This design was run with a modified .lib file in place of the original IHP SG13G2 PDK's. Gate delays, capacitances and power were changed (see the excerpt below), so these are not the results of the original IHP SG13G2. The PDK's .lef, .gds and wire RC files are unchanged.

[src/rtl/echo_timer.sv]
// echo_timer: ultrasonic ranging front end. It fires a trigger pulse, times the
// returned echo in clk cycles and publishes a 23-bit result.
// Result encoding: 0 = no result yet, 1..2^23-2 = echo width,
// 23'h7FFFFF = no echo, out of range or saturated.
module echo_timer #(
  parameter int unsigned TRIG_CYCLES   = 1000,
  parameter int unsigned ECHO_WAIT_MAX = 3_000_000,
  parameter int unsigned COOLDOWN_CYC  = 6_000_000
) (
  input  logic        clk,
  input  logic        reset_n,
  input  logic        enable,
  input  logic        echo_in,
  output logic        trig_out,
  output logic [22:0] data_output,
  output logic        data_valid
);

  localparam int unsigned DW = 23;
  localparam int unsigned TW = (TRIG_CYCLES  > 1) ? $clog2(TRIG_CYCLES)  : 1;
  localparam int unsigned CW = (COOLDOWN_CYC > 1) ? $clog2(COOLDOWN_CYC) : 1;

  localparam logic [DW-1:0] SAT       = '1;
  localparam logic [TW-1:0] TRIG_LAST = TW'(TRIG_CYCLES - 1);
  localparam logic [DW-1:0] WAIT_LAST = DW'(ECHO_WAIT_MAX - 1);
  localparam logic [CW-1:0] COOL_LAST = CW'(COOLDOWN_CYC - 1);

  typedef enum logic [2:0] {
    IDLE      = 3'd0,
    TRIGGER   = 3'd1,
    WAIT_ECHO = 3'd2,
    MEASURE   = 3'd3,
    COOLDOWN  = 3'd4
  } state_e;

  // Internal reset: asserts asynchronously, releases on the clock
  logic rst_meta_q;
  logic rst_sync_q;

  // Echo synchroniser and edge detect
  logic echo_meta_q;
  logic echo_s_q;
  logic echo_d3_q;
  logic rise_c;
  logic fall_c;

  // FSM and datapath
  state_e        state_q,     state_d;
  logic [TW-1:0] trig_cnt_q,  trig_cnt_d;
  logic [DW-1:0] wait_cnt_q,  wait_cnt_d;
  logic [DW-1:0] width_cnt_q, width_cnt_d;
  logic [CW-1:0] cool_cnt_q,  cool_cnt_d;
  logic          trig_q,      trig_d;
  logic [DW-1:0] data_q,      data_d;
  logic          valid_q,     valid_d;

  // Reset synchroniser: async assert, two-flop synchronous release
  always_ff @(posedge clk or negedge reset_n) begin
    if (!reset_n) begin
      rst_meta_q <= 1'b0;
      rst_sync_q <= 1'b0;
    end else begin
      rst_meta_q <= 1'b1;
      rst_sync_q <= rst_meta_q;
    end
  end

  // Two-flop echo synchroniser plus a third flop for edge strobes
  always_ff @(posedge clk or negedge rst_sync_q) begin
    if (!rst_sync_q) begin
      echo_meta_q <= 1'b0;
      echo_s_q    <= 1'b0;
      echo_d3_q   <= 1'b0;
    end else begin
      echo_meta_q <= echo_in;
      echo_s_q    <= echo_meta_q;
      echo_d3_q   <= echo_s_q;
    end
  end

  assign rise_c = echo_s_q & ~echo_d3_q;
  assign fall_c = ~echo_s_q & echo_d3_q;

  // State register
  always_ff @(posedge clk or negedge rst_sync_q) begin
    if (!rst_sync_q) begin
      state_q <= IDLE;
    end else begin
      state_q <= state_d;
    end
  end

  // Next-state logic; timeout beats a simultaneous rise, saturation beats a fall
  always_comb begin
    state_d = state_q;
    case (state_q)
      IDLE: begin
        if (enable) state_d = TRIGGER;
      end
      TRIGGER: begin
        if (trig_cnt_q == TRIG_LAST) state_d = WAIT_ECHO;
      end
      WAIT_ECHO: begin
        if (wait_cnt_q == WAIT_LAST) begin
          state_d = COOLDOWN;
        end else if (rise_c) begin
          state_d = MEASURE;
        end
      end
      MEASURE: begin
        if ((width_cnt_q == SAT) || fall_c) state_d = COOLDOWN;
      end
      COOLDOWN: begin
        if (cool_cnt_q == COOL_LAST) state_d = IDLE;
      end
      default: begin
        state_d = IDLE;
      end
    endcase
  end

  // Output and counter next values; counters clear whenever their state is left
  always_comb begin
    trig_cnt_d  = '0;
    wait_cnt_d  = '0;
    width_cnt_d = '0;
    cool_cnt_d  = '0;
    trig_d      = (state_d == TRIGGER);
    data_d      = data_q;
    valid_d     = 1'b0;

    case (state_q)
      TRIGGER: begin
        if (state_d == TRIGGER) trig_cnt_d = trig_cnt_q + TW'(1);
      end
      WAIT_ECHO: begin
        if (state_d == WAIT_ECHO) wait_cnt_d = wait_cnt_q + DW'(1);
        if (state_d == MEASURE)   width_cnt_d = DW'(1);
      end
      MEASURE: begin
        if (state_d == MEASURE) begin
          width_cnt_d = width_cnt_q;
          if (echo_s_q && (width_cnt_q != SAT)) width_cnt_d = width_cnt_q + DW'(1);
        end
      end
      COOLDOWN: begin
        if (state_d == COOLDOWN) cool_cnt_d = cool_cnt_q + CW'(1);
      end
      default: begin
      end
    endcase

    // Publish a result on every entry into COOLDOWN
    if ((state_d == COOLDOWN) && (state_q != COOLDOWN)) begin
      valid_d = 1'b1;
      if ((state_q == MEASURE) && (width_cnt_q != SAT)) begin
        data_d = width_cnt_q;
      end else begin
        data_d = SAT;
      end
    end
  end

  // Datapath and output registers
  always_ff @(posedge clk or negedge rst_sync_q) begin
    if (!rst_sync_q) begin
      trig_cnt_q  <= '0;
      wait_cnt_q  <= '0;
      width_cnt_q <= '0;
      cool_cnt_q  <= '0;
      trig_q      <= 1'b0;
      data_q      <= '0;
      valid_q     <= 1'b0;
    end else begin
      trig_cnt_q  <= trig_cnt_d;
      wait_cnt_q  <= wait_cnt_d;
      width_cnt_q <= width_cnt_d;
      cool_cnt_q  <= cool_cnt_d;
      trig_q      <= trig_d;
      data_q      <= data_d;
      valid_q     <= valid_d;
    end
  end

  assign trig_out    = trig_q;
  assign data_output = data_q;
  assign data_valid  = valid_q;

endmodule
[config.mk]
export PLATFORM = ihp-sg13g2
export DESIGN_NAME = echo_timer
export DESIGN_NICKNAME = d
export VERILOG_FILES = /design/src/rtl/echo_timer.sv
export SDC_FILE = /design/constraint.sdc
export NUM_CORES = 1
export LEC_CHECK = 0
export ABC_AREA = 1
export BUFFER_PORTS_ARGS = -buffer_cell sg13g2_buf_2
export CORE_MARGIN = 20
export CORE_UTILIZATION = 49
export CTS_CLUSTER_DIAMETER = 30
export DETAILED_ROUTE_END_ITERATION = 10
export LIB_FILES = /design/modified/sg13g2_stdcell_typ_1p20V_25C.lib
export PLACE_DENSITY = 0.78
export SETUP_SLACK_MARGIN = 0.5
export SLEW_MARGIN = 20
export SYNTH_ARGS = -nofsm -noshare
export SYNTH_HDL_FRONTEND = slang
export SYNTH_SLANG_ARGS = --single-unit
[constraint.sdc]
create_clock -name clk -period 2.71 [get_ports clk]
set_clock_uncertainty 0.05 [all_clocks]
set_input_delay 0.542 -clock clk [delete_from_list [all_inputs] [get_ports clk]]
set_output_delay 0.542 -clock clk [all_outputs]
set_load 0.01 [all_outputs]
[ihp-sg13g2_excerpts/config.mk]
# From ihp-sg13g2/config.mk (excerpt)
# A value set with ?= is a default, which the design's own settings replace.
export DONT_USE_CELLS += \
sg13g2_lgcp_1 \
sg13g2_sighold \
sg13g2_slgcp_1 \
sg13g2_dfrbp_2
export CORE_MARGIN ?= 17.5
export PLACE_DENSITY ?= 0.65
export MIN_ROUTING_LAYER    ?= Metal2
export MAX_ROUTING_LAYER    ?= Metal5
[ihp-sg13g2_excerpts/tech.lef]
# From ihp-sg13g2/lef/sg13g2_tech.lef (excerpt)
LAYER Metal2
  TYPE ROUTING ;
  DIRECTION VERTICAL ;
  PITCH 0.48 ;
  WIDTH 0.20 ;
END Metal2
LAYER Metal3
  TYPE ROUTING ;
  DIRECTION HORIZONTAL ;
  PITCH 0.42 ;
  WIDTH 0.20 ;
END Metal3
LAYER Metal4
  TYPE ROUTING ;
  DIRECTION VERTICAL ;
  PITCH 0.48 ;
  WIDTH 0.20 ;
END Metal4
LAYER Metal5
  TYPE ROUTING ;
  DIRECTION HORIZONTAL ;
  PITCH 0.42 ;
  WIDTH 0.20 ;
END Metal5
# From ihp-sg13g2/lef/sg13g2_stdcell.lef (excerpt)
SITE CoreSite
  CLASS CORE ;
  SIZE 0.48 BY 3.78 ;
END CoreSite
[ihp-sg13g2_excerpts/setRC.tcl]
# From ihp-sg13g2/setRC.tcl (excerpt)
# Resistance in kohm and capacitance in pF, per um of wire. Final timing uses extracted values instead.
set_layer_rc -layer Metal2 -resistance 2.53519E-03 -capacitance 1.69121E-04
set_layer_rc -layer Metal3 -resistance 1.54329E-03 -capacitance 1.82832E-04
set_layer_rc -layer Metal4 -resistance 6.31424E-04 -capacitance 1.66454E-04
set_layer_rc -layer Metal5 -resistance 6.84051E-04 -capacitance 8.57431E-05
set_wire_rc -signal -resistance 2.07259E-03 -capacitance 1.73072E-04
set_wire_rc -clock -resistance 2.48603E-03 -capacitance 1.44812E-04
[ihp-sg13g2_excerpts/modified/cells.lib]
/* modified .lib (not the original values) */
/* Excerpt of the modified library that the flow read. Cells: for some kinds of gate, the type with
   the most total area after synthesis of run 1. Some cells of the worst setup path after layout of
   run 1 are included. Delay tables are given for some arcs of that path, cut to the rows and
   columns near its slews and loads. The other tables are samples, cut to their first index points.
   Other cells, attributes and tables are omitted. */
/* /design/modified/sg13g2_stdcell_typ_1p20V_25C.lib (modified) */
library (sg13g2_stdcell_typ_1p20V_25C) {
  delay_model : table_lookup;
  capacitive_load_unit (1,pf);
  leakage_power_unit : "1pW";
  time_unit : "1ns";
  voltage_unit : "1V";
  input_threshold_pct_fall : 50;
  input_threshold_pct_rise : 50;
  nom_voltage : 1.2;
  output_threshold_pct_fall : 50;
  output_threshold_pct_rise : 50;
  slew_lower_threshold_pct_fall : 20;
  slew_lower_threshold_pct_rise : 20;
  slew_upper_threshold_pct_fall : 80;
  slew_upper_threshold_pct_rise : 80;
  power_lut_template (POWER_7x7ds1) {
    variable_1 : input_transition_time;
    variable_2 : total_output_net_capacitance;
  }
  lu_table_template (TIMING_DELAY_7x7ds1) {
    variable_1 : input_net_transition;
    variable_2 : total_output_net_capacitance;
  }
  power_lut_template (passive_POWER_7x1ds1) {
    variable_1 : input_transition_time;
  }
  cell (sg13g2_a21oi_1) {
    area : 9.072;
    cell_leakage_power : 246.126;
    pin (Y) {
      direction : "output";
      function : "!((A1*A2)+B1)";
      timing () {
        related_pin : "A1";
        timing_sense : negative_unate;
        timing_type : combinational;
        cell_rise (TIMING_DELAY_7x7ds1) {
          index_1 ("0.0186, 0.0966, 0.174");
          index_2 ("0.001, 0.0234, 0.039");
          values ( \
            "0.0694271, 0.26448, 0.397729", \
            "0.107519, 0.31252, 0.446396", \
            "0.12837, 0.352909, 0.488489" \
          );
        }
      }
    }
    pin (A1) {
      direction : "input";
      capacitance : 0.00325503;
    }
    pin (A2) {
      direction : "input";
      capacitance : 0.00329345;
    }
    pin (B1) {
      direction : "input";
      capacitance : 0.00310855;
    }
  }
  cell (sg13g2_and2_1) {
    area : 9.072;
    cell_leakage_power : 378.428;
    pin (X) {
      direction : "output";
      function : "(A*B)";
      timing () {
        related_pin : "A";
        timing_sense : positive_unate;
        timing_type : combinational;
        cell_rise (TIMING_DELAY_7x7ds1) {
          index_1 ("0.0186, 0.0966");
          index_2 ("0.001, 0.0234, 0.039");
          values ( \
            "0.0841978, 0.171554, 0.227057", \
            "0.125079, 0.213671, 0.269077" \
          );
        }
      }
    }
    pin (A) {
      direction : "input";
      capacitance : 0.00277139;
    }
    pin (B) {
      direction : "input";
      capacitance : 0.00276437;
    }
  }
  cell (sg13g2_buf_1) {
    area : 7.2576;
    cell_leakage_power : 150.031;
    pin (X) {
      direction : "output";
      function : "A";
    }
    pin (A) {
      direction : "input";
      capacitance : 0.00183335;
    }
  }
  cell (sg13g2_buf_8) {
    area : 23.5872;
    pin (X) {
      direction : "output";
      function : "A";
      timing () {
        related_pin : "A";
        timing_sense : positive_unate;
        timing_type : combinational;
        cell_fall (TIMING_DELAY_7x7ds1) {
          index_1 ("0.0186, 0.0966, 0.174");
          index_2 ("0.001, 0.1872, 0.312");
          values ( \
            "0.0674537, 0.137585, 0.175803", \
            "0.107212, 0.178638, 0.21692", \
            "0.133683, 0.207424, 0.245722" \
          );
        }
      }
    }
    pin (A) {
      direction : "input";
      capacitance : 0.00693828;
    }
  }
  cell (sg13g2_dfrbpq_1) {
    area : 48.9888;
    cell_leakage_power : 934.244;
    pin (Q) {
      direction : "output";
      function : "IQ";
    }
    pin (CLK) {
      direction : "input";
      capacitance : 0.00285277;
      internal_power () {
        rise_power (passive_POWER_7x1ds1) {
          index_1 ("0.0186, 0.0966");
          values ( \
            "0.012041, 0.0116199" \
          );
        }
      }
    }
    pin (D) {
      direction : "input";
      capacitance : 0.00146221;
    }
    pin (RESET_B) {
      direction : "input";
      capacitance : 0.00523926;
    }
    ff (IQ,IQN) {
      clear : "RESET_B'";
      clocked_on : "CLK";
      next_state : "D";
    }
  }
  cell (sg13g2_dfrbpq_2) {
    area : 50.8032;
    pin (Q) {
      direction : "output";
      function : "IQ";
      timing () {
        related_pin : "CLK";
        timing_sense : non_unate;
        timing_type : rising_edge;
        cell_rise (TIMING_DELAY_7x7ds1) {
          index_1 ("0.0186, 0.0966");
          index_2 ("0.001, 0.0468");
          values ( \
            "0.137333, 0.196181", \
            "0.168123, 0.226964" \
          );
        }
      }
    }
    pin (CLK) {
      direction : "input";
      capacitance : 0.00286243;
    }
    pin (D) {
      direction : "input";
      capacitance : 0.00146598;
    }
    pin (RESET_B) {
      direction : "input";
      capacitance : 0.00528464;
    }
    ff (IQ,IQN) {
      clear : "RESET_B'";
      clocked_on : "CLK";
      next_state : "D";
    }
  }
  cell (sg13g2_inv_1) {
    area : 5.4432;
    cell_leakage_power : 163.808;
    pin (Y) {
      direction : "output";
      function : "!(A)";
      timing () {
        related_pin : "A";
        timing_sense : negative_unate;
        timing_type : combinational;
        cell_rise (TIMING_DELAY_7x7ds1) {
          index_1 ("0.0186, 0.0966");
          index_2 ("0.001, 0.0234, 0.039");
          values ( \
            "0.0255002, 0.105272, 0.15889", \
            "0.0493934, 0.15795, 0.213704" \
          );
        }
      }
      internal_power () {
        related_pin : "A";
        rise_power (POWER_7x7ds1) {
          index_1 ("0.0186, 0.0966");
          index_2 ("0.001, 0.0234, 0.039");
          values ( \
            "0.00132098, 0.0016987, 0.00169351", \
            "0.00132059, 0.00148844, 0.00155513" \
          );
        }
      }
    }
    pin (A) {
      direction : "input";
      capacitance : 0.0029248;
    }
  }
  cell (sg13g2_nand2_2) {
    area : 10.8864;
    cell_leakage_power : 224.833;
    pin (Y) {
      direction : "output";
      function : "!(A*B)";
      timing () {
        related_pin : "B";
        timing_sense : negative_unate;
        timing_type : combinational;
        cell_fall (TIMING_DELAY_7x7ds1) {
          index_1 ("0.0186, 0.0966, 0.174, 0.3294");
          index_2 ("0.001, 0.0468");
          values ( \
            "0.0459495, 0.182463", \
            "0.078577, 0.23311", \
            "0.096895, 0.276333", \
            "0.11979, 0.347296" \
          );
        }
      }
    }
    pin (A) {
      direction : "input";
      capacitance : 0.00626261;
    }
    pin (B) {
      direction : "input";
      capacitance : 0.00639871;
    }
  }
  cell (sg13g2_nor3_1) {
    area : 9.072;
    cell_leakage_power : 145.479;
    pin (Y) {
      direction : "output";
      function : "!(A+B+C)";
      internal_power () {
        related_pin : "C";
        rise_power (POWER_7x7ds1) {
          index_1 ("0.0186, 0.0966");
          index_2 ("0.001, 0.0234, 0.039");
          values ( \
            "0.00273746, 0.00303858, 0.00303266", \
            "0.00261306, 0.00284088, 0.00285478" \
          );
        }
      }
    }
    pin (A) {
      direction : "input";
      capacitance : 0.00301098;
    }
    pin (B) {
      direction : "input";
      capacitance : 0.00302226;
    }
    pin (C) {
      direction : "input";
      capacitance : 0.00289876;
    }
  }
  cell (sg13g2_nor4_2) {
    area : 21.7728;
    pin (Y) {
      direction : "output";
      function : "!(A+B+C+D)";
      timing () {
        related_pin : "A";
        timing_sense : negative_unate;
        timing_type : combinational;
        cell_rise (TIMING_DELAY_7x7ds1) {
          index_1 ("0.0186, 0.0966");
          index_2 ("0.001, 0.0468");
          values ( \
            "0.107868, 0.374531", \
            "0.13256, 0.399756" \
          );
        }
      }
      timing () {
        related_pin : "C";
        timing_sense : negative_unate;
        timing_type : combinational;
        cell_rise (TIMING_DELAY_7x7ds1) {
          index_1 ("0.0186, 0.0966, 0.174, 0.3294");
          index_2 ("0.001, 0.0468, 0.078");
          values ( \
            "0.0887449, 0.355511, 0.53442", \
            "0.11171, 0.38085, 0.5603", \
            "0.127148, 0.404409, 0.584091", \
            "0.14929, 0.452147, 0.633516" \
          );
        }
      }
    }
    pin (A) {
      direction : "input";
      capacitance : 0.00575888;
    }
    pin (B) {
      direction : "input";
      capacitance : 0.00571716;
    }
    pin (C) {
      direction : "input";
      capacitance : 0.00567206;
    }
    pin (D) {
      direction : "input";
      capacitance : 0.00553397;
    }
  }
  cell (sg13g2_o21ai_1) {
    area : 9.072;
    cell_leakage_power : 255.813;
    pin (Y) {
      direction : "output";
      function : "!((A1+A2)*B1)";
      timing () {
        related_pin : "A1";
        timing_sense : negative_unate;
        timing_type : combinational;
        cell_rise (TIMING_DELAY_7x7ds1) {
          index_1 ("0.0186, 0.0966");
          index_2 ("0.001, 0.0234, 0.039");
          values ( \
            "0.0761993, 0.254935, 0.377322", \
            "0.108697, 0.291876, 0.414586" \
          );
        }
      }
    }
    pin (A1) {
      direction : "input";
      capacitance : 0.00360756;
    }
    pin (A2) {
      direction : "input";
      capacitance : 0.00357444;
    }
    pin (B1) {
      direction : "input";
      capacitance : 0.0034343;
    }
  }
  cell (sg13g2_tiehi) {
    area : 7.2576;
    cell_leakage_power : 87.6798;
    pin (L_HI) {
      direction : "output";
      function : "1";
    }
  }
  cell (sg13g2_xnor2_1) {
    area : 14.5152;
    cell_leakage_power : 255.145;
    pin (Y) {
      direction : "output";
      function : "!(A^B)";
      timing () {
        related_pin : "A";
        timing_sense : non_unate;
        timing_type : combinational;
        cell_rise (TIMING_DELAY_7x7ds1) {
          index_1 ("0.0186, 0.0966, 0.174");
          index_2 ("0.001, 0.0234, 0.039");
          values ( \
            "0.042429, 0.145404, 0.215551", \
            "0.0639115, 0.170495, 0.240926", \
            "0.0772568, 0.192166, 0.263206" \
          );
        }
      }
    }
    pin (A) {
      direction : "input";
      capacitance : 0.00500339;
    }
    pin (B) {
      direction : "input";
      capacitance : 0.0045286;
    }
  }
}
(results with the modified .lib)
Word-level counts from Yosys, hierarchy flattened
Index checks and enable logic that the tools add are counted.
{ "op_classes": {"addsub": 4, "reduce_logical": 5, "n_mux": 19, "n_eq_ne": 15, "bitwise_logic": 4} }
{ "ops": {"columns": ["operator", "count"], "rows": [
  ["23-bit 2-to-1 mux", 7],
  ["23-bit by 1-bit adder with 23-bit output, second input constant", 3],
  ["23-bit equality test, second input constant", 2],
  ["23-bit one-hot mux with 2 select lines", 1],
  ["23-bit by 22-bit equality test with 1-bit output, second input constant", 1],
  ["23-bit != test, second input constant", 1],
  ["10-bit 2-to-1 mux", 2],
  ["3-bit 2-to-1 mux", 6],
  ["3-bit one-hot mux with 5 select lines", 1],
  ["3-bit by 2-bit equality test with 1-bit output, second input constant", 4],
  ["10-bit by 1-bit adder with 10-bit output, second input constant", 1],
  ["10-bit equality test, second input constant", 1],
  ["3-bit by 1-bit equality test with 1-bit output, second input constant", 2],
  ["3-bit equality test, second input constant", 2],
  ["3-bit != test, second input constant", 2],
  ["1-bit logical AND", 3],
  ["3-bit logical NOT", 1],
  ["1-bit bitwise AND", 2],
  ["1-bit 2-to-1 mux", 2],
  ["1-bit NOT", 2],
  ["1-bit logical OR", 1]
]} }
{ "totals": {"elab_cells": 60, "output_inout_bits": 25, "input_bits": 4, "regBits": 112} }

Logic depth before layout (Yosys ltp)
Gate-level depths: netlist of run 1.
{ "logic_depth": {"depth_word": 8, "depth_mapped": 16, "ltp_nobuf": 16} }

Worst setup path after synthesis of run 1
Ideal clock, no wire load.
{ "synth_path": {"path_type": "reg2reg", "startpoint": "register wait_cnt_q[1]", "endpoint": "register wait_cnt_q[22]", "t_required_ns": 2.555, "arrival_ns": 1.686, "setup_ns": 0.105, "path_stages_with_launch": 17, "path_buffers": 0, "synth_period_minus_slack_ns": 1.842, "path_slack_ns": 0.868, "path_cell_list": "dfrbpq_1 > nand3_1 > nor2b_2 > nand2_2 > nor2b_2 > nand2_2 > nor3_2 > nand2_2 > nor2_2 > nand2_2 > nor3_2 > nand2_2 > nor2_2 > nand3_1 > nor2_2 > nor2_1 > nor3_1"} }
{ "synth_between": {"elab_chain_cells": 6, "word_cells_on_any_way": 7, "classes_between": "add/sub: 1; eq/ne: 2; mux: 4"} }
{ "synth_lines": {"columns": ["element", "line_no", "source"], "rows": [
  ["from (decl)", "50", "logic [DW-1:0] wait_cnt_q, wait_cnt_d;"],
  ["from (signal assigned)", "176", "wait_cnt_q <= wait_cnt_d;"],
  ["23-bit by 22-bit equality test with 1-bit output", "104", "if (wait_cnt_q == WAIT_LAST) begin"],
  ["3-bit 2-to-1 mux", "104", null],
  ["3-bit one-hot mux with 5 select lines", "96", "case (state_q)"],
  ["3-bit by 2-bit equality test with 1-bit output", "137", "if (state_d == WAIT_ECHO) wait_cnt_d = wait_cnt_q + DW'(1);"],
  ["23-bit 2-to-1 mux *", "137", null],
  ["23-bit 2-to-1 mux *", "132", "case (state_q)"],
  ["net wait_cnt_d[22]", "50", null]
]} }
The timed path passes the listed nets; every way through them passes the cells marked *.
A chain may end at the register's enable or synchronous reset.

Final worst setup path of run 1
{ "layout_path": {"startpoint": "register cool_cnt_q[1]", "endpoint": "register cool_cnt_q[20]"} }
{ "layout_between": {"elab_chain_cells": 6, "word_cells_on_any_way": 7, "classes_between": "add/sub: 1; eq/ne: 2; mux: 4"} }
{ "layout_lines": {"columns": ["element", "line_no", "source"], "rows": [
  ["from (decl)", "52", "logic [CW-1:0] cool_cnt_q, cool_cnt_d;"],
  ["from (signal assigned)", "178", "cool_cnt_q <= cool_cnt_d;"],
  ["23-bit equality test", "114", "if (cool_cnt_q == COOL_LAST) state_d = IDLE;"],
  ["3-bit 2-to-1 mux", "114", null],
  ["3-bit one-hot mux with 5 select lines", "96", null],
  ["3-bit equality test", "147", "if (state_d == COOLDOWN) cool_cnt_d = cool_cnt_q + CW'(1);"],
  ["23-bit 2-to-1 mux *", "147", null],
  ["23-bit 2-to-1 mux *", "132", null],
  ["net cool_cnt_d[20]", "52", null]
]} }
Marks and branches as above.

The excerpt's cells in the synthesized netlist of run 1
{ "synth_cells_by_type": {"columns": ["cell", "count", "total_area_um2"], "rows": [
  ["dfrbpq_1", 112, 5486.7],
  ["nor3_1", 104, 943.5],
  ["inv_1", 107, 582.4],
  ["a21oi_1", 31, 281.2],
  ["nor4_2", 6, 130.6],
  ["nand2_2", 11, 119.8],
  ["buf_1", 11, 79.8],
  ["xnor2_1", 4, 58.1],
  ["o21ai_1", 6, 54.4],
  ["and2_1", 3, 27.2],
  ["buf_8", 1, 23.6],
  ["tiehi", 1, 7.3],
  ["other types (18)", 181, 1538.6],
  ["total", 578, 9333.3]
]} }

Worst setup path after layout of run 1, arc by arc
Extracted parasitics: loads include the wires, and delays are computed at the effective capacitance, not at the whole load.
{ "layout_path_start": {"path_type": "reg2reg", "launch_clk_at_ns": 0.3322} }
{ "layout_path_arcs": {"columns": ["cell", "arc", "edge_in_out", "input_wire_delay_ns", "input_transition_ns", "fanout", "load_cap_pF", "arc_delay_ns"], "rows": [
  ["dfrbpq_2", "CLK -> Q", "rise -> rise", 0.0000, 0.0381, 2, 0.0113, 0.1582],
  ["nand2_2", "B -> Y", "rise -> fall", 0.0001, 0.0303, 4, 0.0185, 0.1038],
  ["nor4_2", "C -> Y", "fall -> rise", 0.0003, 0.0907, 3, 0.0190, 0.2156],
  ["nand2_2", "B -> Y", "rise -> fall", 0.0002, 0.2076, 4, 0.0169, 0.1678],
  ["nor4_2", "C -> Y", "fall -> rise", 0.0001, 0.1102, 2, 0.0101, 0.1679],
  ["nand2_2", "B -> Y", "rise -> fall", 0.0001, 0.1434, 4, 0.0162, 0.1457],
  ["nor4_2", "A -> Y", "fall -> rise", 0.0001, 0.0960, 3, 0.0153, 0.2156],
  ["nand2_2", "B -> Y", "rise -> fall", 0.0003, 0.1798, 2, 0.0112, 0.1382],
  ["nor4_2", "A -> Y", "fall -> rise", 0.0001, 0.0833, 3, 0.0145, 0.2068],
  ["nand2_2", "B -> Y", "rise -> fall", 0.0001, 0.1730, 2, 0.0176, 0.1616],
  ["buf_8", "A -> X", "fall -> fall", 0.0003, 0.1070, 3, 0.0215, 0.1186],
  ["nor3_2", "B -> Y", "fall -> rise", 0.0004, 0.0282, 2, 0.0074, 0.0935],
  ["buf_1", "A -> X", "rise -> rise", 0.0000, 0.0848, 1, 0.0054, 0.0972],
  ["nor3_1", "B -> Y", "rise -> fall", 0.0001, 0.0357, 1, 0.0047, 0.0411]
]} }
{ "layout_capture": {"arrival_ns": 2.3662, "t_required_ns": 2.8941, "path_slack_ns": 0.5278} }

(results with the modified .lib)
==> out/summary.md, run 1 <==
- **Worst EP arrival** 2370 ps
- **number of hold-slack violations in the final timing report** 0
- **LEAKAGE** 0.8243 uW
- **count of different cell masters after synthesis** 30
- **total negative setup slack** 0 ps
- **outcome** complete, but fails checks
- **Num CTS Buffers** 17
- **num ports** 29
- **via count of the first global-routing pass** 3944
- **reg2reg setup slack** 530 ps
- **CP Capture Type** register
- **worst path required time** 2890 ps
- **number of pins with negative max-slew slack in the final report** 0
- **flip-flop and latch count after synthesis** 112
- **overall power of the completed layout** 3344 uW
- **gr ovfl total** 0
- **relative area change from synthesis to final layout** 13.82%
- **CTS tree** built
- **worst slew slack as a fraction of its limit** 82.32%
- **Syn Std Cell Area** 9333 sq um
- **tap cells** 0
- **number of max-fanout violations in the final report** 1
- **Std-Cell Rows** 35
- **worst-path cell chain** nand2_2 > nor4_2 > nand2_2 > nor4_2 > nand2_2 > nor4_2 > nand2_2 > nor4_2 > nand2_2 > buf_8 > nor3_2 > buf_1 > nor3_1
- **number of antenna violations at the first check in global routing** 0
- **slowest cell on the critical path** nor4_2
- **die outline width** 178.0 um
- **biggest fanout along the worst timing path** 4
- **Pwr per Cell Area** 314.8 nW/um^2
- **Area after DPL** 9698 sq um
- **First-pass DRT Iterations** 4
- **post-synthesis simple-gate area fraction** 28.17%
- **clock period minus final worst setup slack** 2182 ps
- **net total in the final layout** 708
- **Clock Root Buffer** buf_4
- **Avg WL per Cell** 21.32 um
- **effective utilization at floorplan** 51.21%
- **slew at the pin with the worst max-slew slack** 443.3 ps
- **total routed wirelength** 14970 um
- **fraction of final layout cells sized beyond drive strength 1** 14.10%
- **class of the most critical hold timing path** register to register
- **design area** 10620 sq um
- **library cell appearing most often on the critical path** nand2_2
- **max-capacitance violation count** 0
- **largest net degree at the start of global routing** 17
- **final clock period utilization by the worst path** 80.52%
- **hold_ws** 105.8 ps
- **post-synthesis xor/xnor area fraction** 0.7776%
- **path type of the worst setup path** register to register
- **vias after detailed routing** 4160
- **count of port buffers added during placement** 28
- **post-detailed-placement half-perimeter wirelength** 10950 um
- **Inserted Diodes** 0
- **global-route wire length before repair** 23830 um
- **synthesis warning total** 1
- **final setup violation count** 0
- **register area share after synthesis** 58.79%
- **CTS sink count** 112
- **count of mapped cells out of synthesis** 578
- **Core ar.** 18230 sq um
- **maximum number of buffers from clock root to sink** 2
- **violated checks** fanout limit
- **number of hold-repair buffers added at the cts stage** 0
- **Layout Utilization** 58.29%
- **peak per-stage delay on the critical path** 220 ps
- **total DRC errors in the routed layout** 0
- **Worst-path clk slew** 40 ps
- **number of H-tree levels** 4
- **die area** 31690 sq um
- **post-route ant nets** 0
- **combinational family with the most area after synthesis** simple AND/OR/NAND/NOR gates
- **mean instance size in the synthesized netlist** 16.15 sq um
- **final weighted congestion in routability-driven placement** 0.4858
- **clock latency on the worst-skew pair** 330 ps
- **worst IR drop on VDD** 3.507 mV
- **number of DRC violations after detailed-routing iteration 0** 211
- **post-synthesis mux area share** 0%
- **global routing usage summed across all routing layers** 6.331%
- **Synthesized Nets** 582
- **Max Freq** 458.3 MHz
- **vertical extent of the die** 178.0 um
- **synthesized-area fraction occupied by ao, oa, aoi and oai cells** 4.160%
- **type of origin of the critical path** register
- **DR vias/cell** 5.926
- **RSZ-0062 raised after global routing** yes
[worst max-delay path: cells and delay by family, from the launching register on]
kind | cells | cell delay (ps)
simple gates | 11 | 1670
buf+inv | 2 | 220
flops | 1 | 160
[registers in the layout, indices dropped and copies added (netlist names)]
name and cells:
rst_sync_q 1, width_cnt_q 23, trig_cnt_q 10, trig_out 1
echo_s_q 1, data_output 23, rst_meta_q 1, wait_cnt_q 23
echo_d3_q 1, state_q 3, data_valid 1, cool_cnt_q 23
echo_meta_q 1
[power by group]
group	switching (uW)	internal [uW]	total (uW)
Combinational	50.6	24.2	74.9
Sequential	19.1	2440	2460
Clock	359	449	808
Total	428	2910	3340
[area by class of cell]
cell class / instances / area (sq um)
clock buffers: 17 / 391.9
fillers: 935 / 7602
inverters: 108 / 591.5
multi-input cells: 340 / 3137
flip-flops and latches: 112 / 5494
tie cells: 1 / 7.258
repair buffers: 124 / 1002
[Yosys cell counts (all sizes together)]
master | instances | area share [%]
a21o | 3 | 0.41
a21oi | 31 | 3.0
a221oi | 1 | 0.16
and2 | 3 | 0.29
and3 | 2 | 0.27
buf | 17 | 1.7
dfrbpq | 112 | 59
inv | 108 | 6.3
nand2 | 25 | 2.4
nand2b | 1 | 0.16
nand3 | 10 | 0.97
nand3b | 1 | 0.14
nand4 | 7 | 0.82
nor2 | 111 | 8.7
nor2b | 13 | 1.4
nor3 | 108 | 11
nor4 | 13 | 2.2
o21ai | 6 | 0.58
tiehi | 1 | 0.078
xnor2 | 4 | 0.62
xor2 | 1 | 0.16
[worst paths after layout]
kind | from | endpoint | cells past startpoint
max | cool_cnt_q[1]$_DFF_PN0_ | cool_cnt_q[20]$_DFF_PN0_ | 13
min | echo_meta_q$_DFF_PN0_ | echo_s_q$_DFF_PN0_ | 0
max in group asynchronous | rst_sync_q$_DFF_PN0_ | wait_cnt_q[18]$_DFF_PN0_ | 3
min reg2reg | echo_meta_q$_DFF_PN0_ | echo_s_q$_DFF_PN0_ | 0
max reg2reg | cool_cnt_q[1]$_DFF_PN0_ | cool_cnt_q[20]$_DFF_PN0_ | 13
min in group asynchronous | rst_sync_q$_DFF_PN0_ | width_cnt_q[0]$_DFFE_PN0P_ | 0
[routing by layer]
layer	global-route usage, %	share of wire [%]	wire length, um	vias up
Metal4	0.07199	3.4	503	0
Metal3	9.076	38	5706	99
Metal5	0	0	0	-
Metal1	-	-	-	2196
Metal2	17.13	59	8756	1865
[per-stage QoR]
step / instances / setup slack, ps
2_1_floorplan: 578 / 824.7
3_3_place_gp: 626 / 397.0
3_5_place_dp: 626 / 266.2
4_1_cts: 645 / 521.7
5_1_grt: 702 / 312.1
6_report: 702 / 527.8
[what timing repair did]
item,in CTS,in global routing
setup buffers,2,57
endpoints found under the hold margin,0,0
gates resized for setup,1,24
setup endpoints to repair,35,56
pin swaps,2,30
[cell families after synthesis]
group	count (synthesis)
AOI/OAI and AO/OA	41
xor gates and xnor gates	5
buffers and inverters	125
DFF	112
other	1
and+or+nand+nor	294
[layout by cell type, fill, tap and decap left out, types with 10 or more instances in the layout]
cell	Yosys	final
buf_8	1	17
nor2b_1	10	10
buf_1	11	85
a21oi_1	31	31
nand2_1	14	14
dfrbpq_1	112	108
nor2_1	108	103
inv_1	107	106
nand3_1	10	10
nor3_1	104	100
buf_2	3	35
nand2_2	11	11
Power figures use the tool's default switching activity.
==> run 2, diff against run 1 <==
PLACE_DENSITY = 0.81   (was 0.78)
clock period = 2 ns   (was 2.71 ns; I/O delays follow)
(results with the modified .lib)
==> run 2 against run 1 <==
The flow finishes with violations (fanout limit, setup timing). Combinational power up 96%. First-iteration DRC count up 140%. Global-route usage up 2.7 points. Via count up 32%. Worst hold slack worse by 18 ps. Clock power up 55%. Worst setup slack worse by 710 ps. Clock-buffer cell count up 14. Sequential cell count unchanged. Fmax about the same. Routed wire length up 60%. Die area unchanged.
==> out/summary.md, run 2 (synthesized netlist as in run 1, its figures left out) <==
- **outcome** complete, but fails checks, unchanged
- **violated checks** fanout limit, setup timing, was fanout limit
- **maximum number of buffers from clock root to sink** 2, unchanged
- **CP Capture Type** register, unchanged
- **number of pins with negative max-slew slack in the final report** 0, unchanged
- **placed cell count** 653, was 626
- **Clock Root Buffer** buf_4, unchanged
- **clock period minus final worst setup slack** 2182 ps, about the same
- **commonest cells after routing, fill and taps aside** 219 x buf_1, 99 x dfrbpq_1, 87 x inv_1, was 108 x dfrbpq_1, 106 x inv_1, 103 x nor2_1
- **count of port buffers added during placement** 28, unchanged
- **worst flop-to-flop path startpoint** width_cnt_q[2]$_DFFE_PN0P_, was cool_cnt_q[1]$_DFF_PN0_
- **vias after detailed routing** 5490, was 4160
- **die outline width** 178.0 um, unchanged
- **minimum setup slack in the final design** -182.1 ps, was 527.8 ps
- **First-pass DRT Iterations** 5, was 4
- **final setup violation count** 52, was 0
- **worst slew slack as a fraction of its limit** 86.47%, was 82.32%
- **global routing usage summed across all routing layers** 9.006%, was 6.331%
- **via count of the first global-routing pass** 4939, was 3944
- **hold_ws** 88.26 ps, was 105.8 ps
- **Std-Cell Rows** 35, unchanged
- **post-detailed-placement half-perimeter wirelength** 11620 um, was 10950 um
- **worst IR drop on VDD** 11.47 mV, was 3.507 mV
- **LEAKAGE** 0.6159 uW, was 0.8243 uW
- **reg2reg setup slack** -180 ps, was 530 ps
- **CTS tree** built, unchanged
- **number of DRC violations after detailed-routing iteration 0** 502, was 211
- **number of antenna violations at the first check in global routing** 0, unchanged
- **reg-to-reg critical path endpoint** width_cnt_q[5]$_DFFE_PN0P_, was cool_cnt_q[20]$_DFF_PN0_
- **num ports** 29, unchanged
- **Pwr per Cell Area** 341.1 nW/um^2, was 314.8 nW/um^2
- **number of hold-repair buffers added at the cts stage** 0, unchanged
- **last element of the critical path** width_cnt_q[5]$_DFFE_PN0P_, was cool_cnt_q[20]$_DFF_PN0_
- **Core ar.** 18230 sq um, unchanged
- **largest net degree at the start of global routing** 17, unchanged
- **post-layout instance count excluding filler cells** 903, was 702
- **final weighted congestion in routability-driven placement** 0.5104, was 0.4858
- **Worst-path clk slew** 40 ps, about the same
- **final clock period utilization by the worst path** 109.1%, was 80.52%
- **number of cells traversed by the worst hold path** 1, was 0
- **Num CTS Buffers** 17, unchanged
- **max-capacitance violation count** 0, unchanged
- **slew at the pin with the worst max-slew slack** 339.4 ps, was 443.3 ps
- **relative area change from synthesis to final layout** 48.81%, was 13.82%
- **commonest non-fill, non-tap cell in the layout** buf_1, was dfrbpq_1
- **tap cells** 0, unchanged
- **DR vias/cell** 6.080, was 5.926
- **Worst Reg-to-Reg Cells** 22, was 13
- **global-route wire length before repair** 32750 um, was 23830 um
- **die area** 31690 sq um, unchanged
- **Worst EP arrival** 2370 ps, about the same
- **Avg WL per Cell** 26.50 um, was 21.32 um
- **CTS sink count** 112, unchanged
- **biggest fanout along the worst timing path** 2, was 4
- **total routed wirelength** 23930 um, was 14970 um
- **overall power of the completed layout** 4737 uW, was 3344 uW
- **effective utilization at floorplan** 51.21%, unchanged
- **number of hold-slack violations in the final timing report** 0, unchanged
- **path type of the worst setup path** register to register, unchanged
- **vertical extent of the die** 178.0 um, unchanged
- **Inserted Diodes** 0, unchanged
- **class of the most critical hold timing path** input port to register, was register to register
- **number of H-tree levels** 4, unchanged
- **gr ovfl total** 0, unchanged
- **type of origin of the critical path** register, unchanged
- **post-route ant nets** 0, unchanged
- **Max Freq** 458.3 MHz, about the same
- **fraction of final layout cells sized beyond drive strength 1** 38.43%, was 14.10%
- **start point of the critical path** width_cnt_q[2]$_DFFE_PN0P_, was cool_cnt_q[1]$_DFF_PN0_
- **clock latency on the worst-skew pair** 350 ps, was 330 ps
- **net total in the final layout** 895, was 708
- **total DRC errors in the routed layout** 0, unchanged
- **RSZ-0062 raised after global routing** yes, unchanged
- **worst path required time** 2190 ps, was 2890 ps
- **number of max-fanout violations in the final report** 1, unchanged
==> run 2: cell types whose count changed in the layout (fill, tap and decap cells not counted), sizes merged <==
cell | before | now
buf | 141 | 342
==> run 2: per-layer routing <==
layer	vias up	wire, um	GRT usage (%)
Metal1	2590	-	-
Metal3	321	7893	10.94
Metal2	2577	13560	26.22
Metal5	-	5	0
Metal4	2	2464	0.8207
==> run 2: worst min-delay path by stage <==
stage	start	to	slack (ps)
after global placement	rst_meta_q$_DFF_PN0_	rst_sync_q$_DFF_PN0_	100
after global routing	echo_in	echo_meta_q$_DFF_PN0_	40
after detailed placement	rst_meta_q$_DFF_PN0_	rst_sync_q$_DFF_PN0_	100
after CTS	echo_in	echo_meta_q$_DFF_PN0_	80
final	echo_in	echo_meta_q$_DFF_PN0_	90
after floorplan	rst_meta_q$_DFF_PN0_	rst_sync_q$_DFF_PN0_	100
==> run 2: critical path, cell delays in order, from the launching register on <==
cell,delay [ps]
dfrbpq_2,160
nand3_1,170
nor2_1,110
buf_1,100
buf_1,70
buf_1,70
buf_1,80
buf_1,70
buf_2,80
buf_1,70
buf_1,70
buf_1,70
buf_1,60
buf_1,70
buf_1,70
buf_1,70
buf_1,70
buf_2,80
buf_2,80
nor2b_2,120
and2_1,160
nor2_1,60
nor3_2,60
==> run 2: report_power, final <==
part	total, uW	switching [uW]	internal, uW
sequential	3340	30.3	3310
combinational	147	89.6	57.7
clock	1250	559	689
total	4740	679	4060
==> run 2: metrics by stage <==
step                      utilization, %  instance area (sq um)  setup TNS [ps]  setup slack, ps
after CTS                          68.13                  12420               0            162.0
after global routing               76.21                  13890          -10080           -326.4
final                              76.21                  13890           -1818           -182.1
after global placement             55.81                  10170               0            51.45
after floorplan                        -                   9816               0            158.5
after detailed placement           55.81                  10170          -275.9           -69.28
==> run 2: area by class of cell <==
type / instances / area, sq um
Inverter: 108 / 682.2
Timing Repair Buffer: 311 / 3193
Fill cell: 656 / 4336
Sequential cell: 112 / 5510
Tie cell: 1 / 7.258
Clock buffer: 31 / 493.5
Multi-Input combinational cell: 340 / 4003
==> run 2: what timing repair did <==
item	in CTS	in global routing
pin swaps	41	65
setup buffers	153	66
endpoints found under the setup margin	89	93
resized for setup	111	169
==> run 3, diff against run 2 <==
PLACE_DENSITY = 0.78   (was 0.81)
clock period = 2.3 ns   (was 2 ns; I/O delays follow)
(results with the modified .lib)
==> run 3 against run 2 <==
The flow still finishes with violations (fanout limit, setup timing). Worst hold slack better by 21 ps. Critical path depth down 2. Non-clock buffer count up 29. Die area unchanged. Clock power down 12%. Total power down 13%. Clock-buffer cell count up 1. First-iteration DRC count down 3.4%. Critical path type unchanged.
==> out/summary.md, run 3 (synthesized netlist as in run 1, its figures left out) <==
- **WL Metal4** 4463 um, was 2464 um
- **num ports** 29, unchanged
- **Clock Root Buffer** buf_4, unchanged
- **type of origin of the critical path** register, unchanged
- **CTS sink count** 112, unchanged
- **global-route wire length before repair** 32940 um, was 32750 um
- **design area** 14450 sq um, was 13890 sq um
- **commonest cells after routing, fill and taps aside** 199 x buf_1, 109 x buf_2, 102 x dfrbpq_1, was 219 x buf_1, 99 x dfrbpq_1, 87 x inv_1
- **hold_ws** 108.9 ps, was 88.26 ps
- **gr ovfl total** 0, unchanged
- **LEAKAGE** 0.5887 uW, was 0.6159 uW
- **Metal2 Routed Length** 15020 um, was 13560 um
- **violated checks** fanout limit, setup timing, unchanged
- **total routed wirelength** 28400 um, was 23930 um
- **slew at the pin with the worst max-slew slack** 619.9 ps, was 339.4 ps
- **Core ar.** 18230 sq um, unchanged
- **count of port buffers added during placement** 28, unchanged
- **maximum number of buffers from clock root to sink** 2, unchanged
- **via count of the first global-routing pass** 5080, was 4939
- **class of the most critical hold timing path** register to register, was input port to register
- **biggest fanout along the worst timing path** 3, was 2
- **final clock period utilization by the worst path** 110.9%, was 109.1%
- **number of DRC violations after detailed-routing iteration 0** 485, was 502
- **post-detailed-placement half-perimeter wirelength** 10570 um, was 11620 um
- **Max Freq** 392.2 MHz, was 458.3 MHz
- **First-pass DRT Iterations** 5, unchanged
- **number of pins with negative max-slew slack in the final report** 0, unchanged
- **die area** 31690 sq um, unchanged
- **post-route ant nets** 0, unchanged
- **Avg WL per Cell** 30.43 um, was 26.50 um
- **relative area change from synthesis to final layout** 54.84%, was 48.81%
- **minimum setup slack in the final design** -249.9 ps, was -182.1 ps
- **net total in the final layout** 924, was 895
- **commonest non-fill, non-tap cell in the layout** buf_1, unchanged
- **wire length on Metal3** 8817 um, was 7893 um
- **die outline width** 178.0 um, unchanged
- **worst slack after detailed placement** 142.0 ps, was -69.28 ps
- **Inserted Diodes** 0, unchanged
- **effective utilization at floorplan** 51.21%, unchanged
- **Pwr per Cell Area** 285.5 nW/um^2, was 341.1 nW/um^2
- **number of antenna violations at the first check in global routing** 0, unchanged
- **max-capacitance violation count** 0, unchanged
- **RSZ-0062 raised after global routing** yes, unchanged
- **reg2reg setup slack** -250 ps, was -180 ps
- **path type of the worst setup path** register to register, unchanged
- **clock latency on the worst-skew pair** 350 ps, about the same
- **number of max-fanout violations in the final report** 1, unchanged
- **number of H-tree levels** 4, unchanged
- **Area after DPL** 9732 sq um, was 10170 sq um
- **clock period minus final worst setup slack** 2550 ps, was 2182 ps
- **DR vias/cell** 6.449, was 6.080
- **tap cells** 0, unchanged
- **number of hold-slack violations in the final timing report** 0, unchanged
- **final setup violation count** 68, was 52
- **Num CTS Buffers** 17, unchanged
- **overall power of the completed layout** 4126 uW, was 4737 uW
- **worst slew slack as a fraction of its limit** 75.28%, was 86.47%
- **Worst-path clk slew** 40 ps, about the same
- **outcome** complete, but fails checks, unchanged
- **CP Capture Type** register, unchanged
- **CTS tree** built, unchanged
- **Std-Cell Rows** 35, unchanged
- **Worst EP arrival** 2740 ps, was 2370 ps
- **worst IR drop on VDD** 5.885 mV, was 11.47 mV
- **total DRC errors in the routed layout** 0, unchanged
- **fraction of final layout cells sized beyond drive strength 1** 42.98%, was 38.43%
- **vias after detailed routing** 6017, was 5490
- **number of hold-repair buffers added at the cts stage** 0, unchanged
- **worst path required time** 2490 ps, was 2190 ps
- **Layout Utilization** 79.29%, was 76.21%
- **largest net degree at the start of global routing** 17, unchanged
- **global routing usage summed across all routing layers** 9.059%, was 9.006%
- **final weighted congestion in routability-driven placement** 0.4872, was 0.5104
- **vertical extent of the die** 178.0 um, unchanged
==> run 3: cell types whose count changed in the layout (fill, tap and decap cells not counted), sizes merged <==
cell	before	now
buf	342	372
==> run 3: metal layers <==
metal,vias up,global-route usage [%],share of wire (%)
Metal2,2845,26.03,53
Metal5,-,0,0.33
Metal4,9,1.454,16
Metal1,2656,-,-
Metal3,507,10.78,31
==> run 3: repair_timing <==
action | in CTS | in global routing
setup buffers | 197 | 74
pin swaps | 41 | 77
gates resized for setup | 131 | 279
setup endpoints to repair | 74 | 97
==> run 3: area by class of cell <==
| class | count | area [sq um] |
|---|---|---|
| clock buffer | 32 | 500.8 |
| tie | 1 | 7.258 |
| sequential | 112 | 5505 |
| inverter | 108 | 720.3 |
| fill | 601 | 3774 |
| multi-input combinational | 340 | 4042 |
| timing repair buffer | 340 | 3676 |
==> run 3: where the power goes <==
part	total [uW]	internal, uW	switching [uW]
Combinational	120	37.6	82.6
Clock	1100	604	497
Sequential	2900	2880	28.9
Total	4130	3520	608
==> run 3: worst max-delay path, stage by stage (launching register included) <==
cell	delay [ps]
dfrbpq_2	160
nand3_1	200
buf_1	150
nor2_2	100
nand3_1	250
buf_1	130
buf_2	100
nor2_2	70
nand2_2	100
nor3_2	110
nand3_1	170
buf_1	130
buf_1	90
buf_1	80
buf_1	70
buf_1	90
buf_1	90
buf_1	100
nor2_2	100
nor2_2	40
nor3_2	60
==> run 3: final timing paths <==
| kind | from | endpoint | depth (start not counted) |
|---|---|---|---|
| max reg2reg | width_cnt_q[2]$_DFFE_PN0P_ | width_cnt_q[12]$_DFFE_PN0P_ | 20 |
| max | width_cnt_q[2]$_DFFE_PN0P_ | width_cnt_q[12]$_DFFE_PN0P_ | 20 |
| min in group asynchronous | rst_sync_q$_DFF_PN0_ | echo_s_q$_DFF_PN0_ | 0 |
| min reg2reg | echo_meta_q$_DFF_PN0_ | echo_s_q$_DFF_PN0_ | 0 |
| max in group asynchronous | rst_sync_q$_DFF_PN0_ | cool_cnt_q[5]$_DFF_PN0_ | 3 |
| min | echo_meta_q$_DFF_PN0_ | echo_s_q$_DFF_PN0_ | 0 |
==> run 3: per-stage QoR <==
step           TNS (ps)  instances
2_1_floorplan         0        578
3_3_place_gp          0        630
4_1_cts               0        859
3_5_place_dp          0        630
5_1_grt          -16550        933
6_report          -6465        933
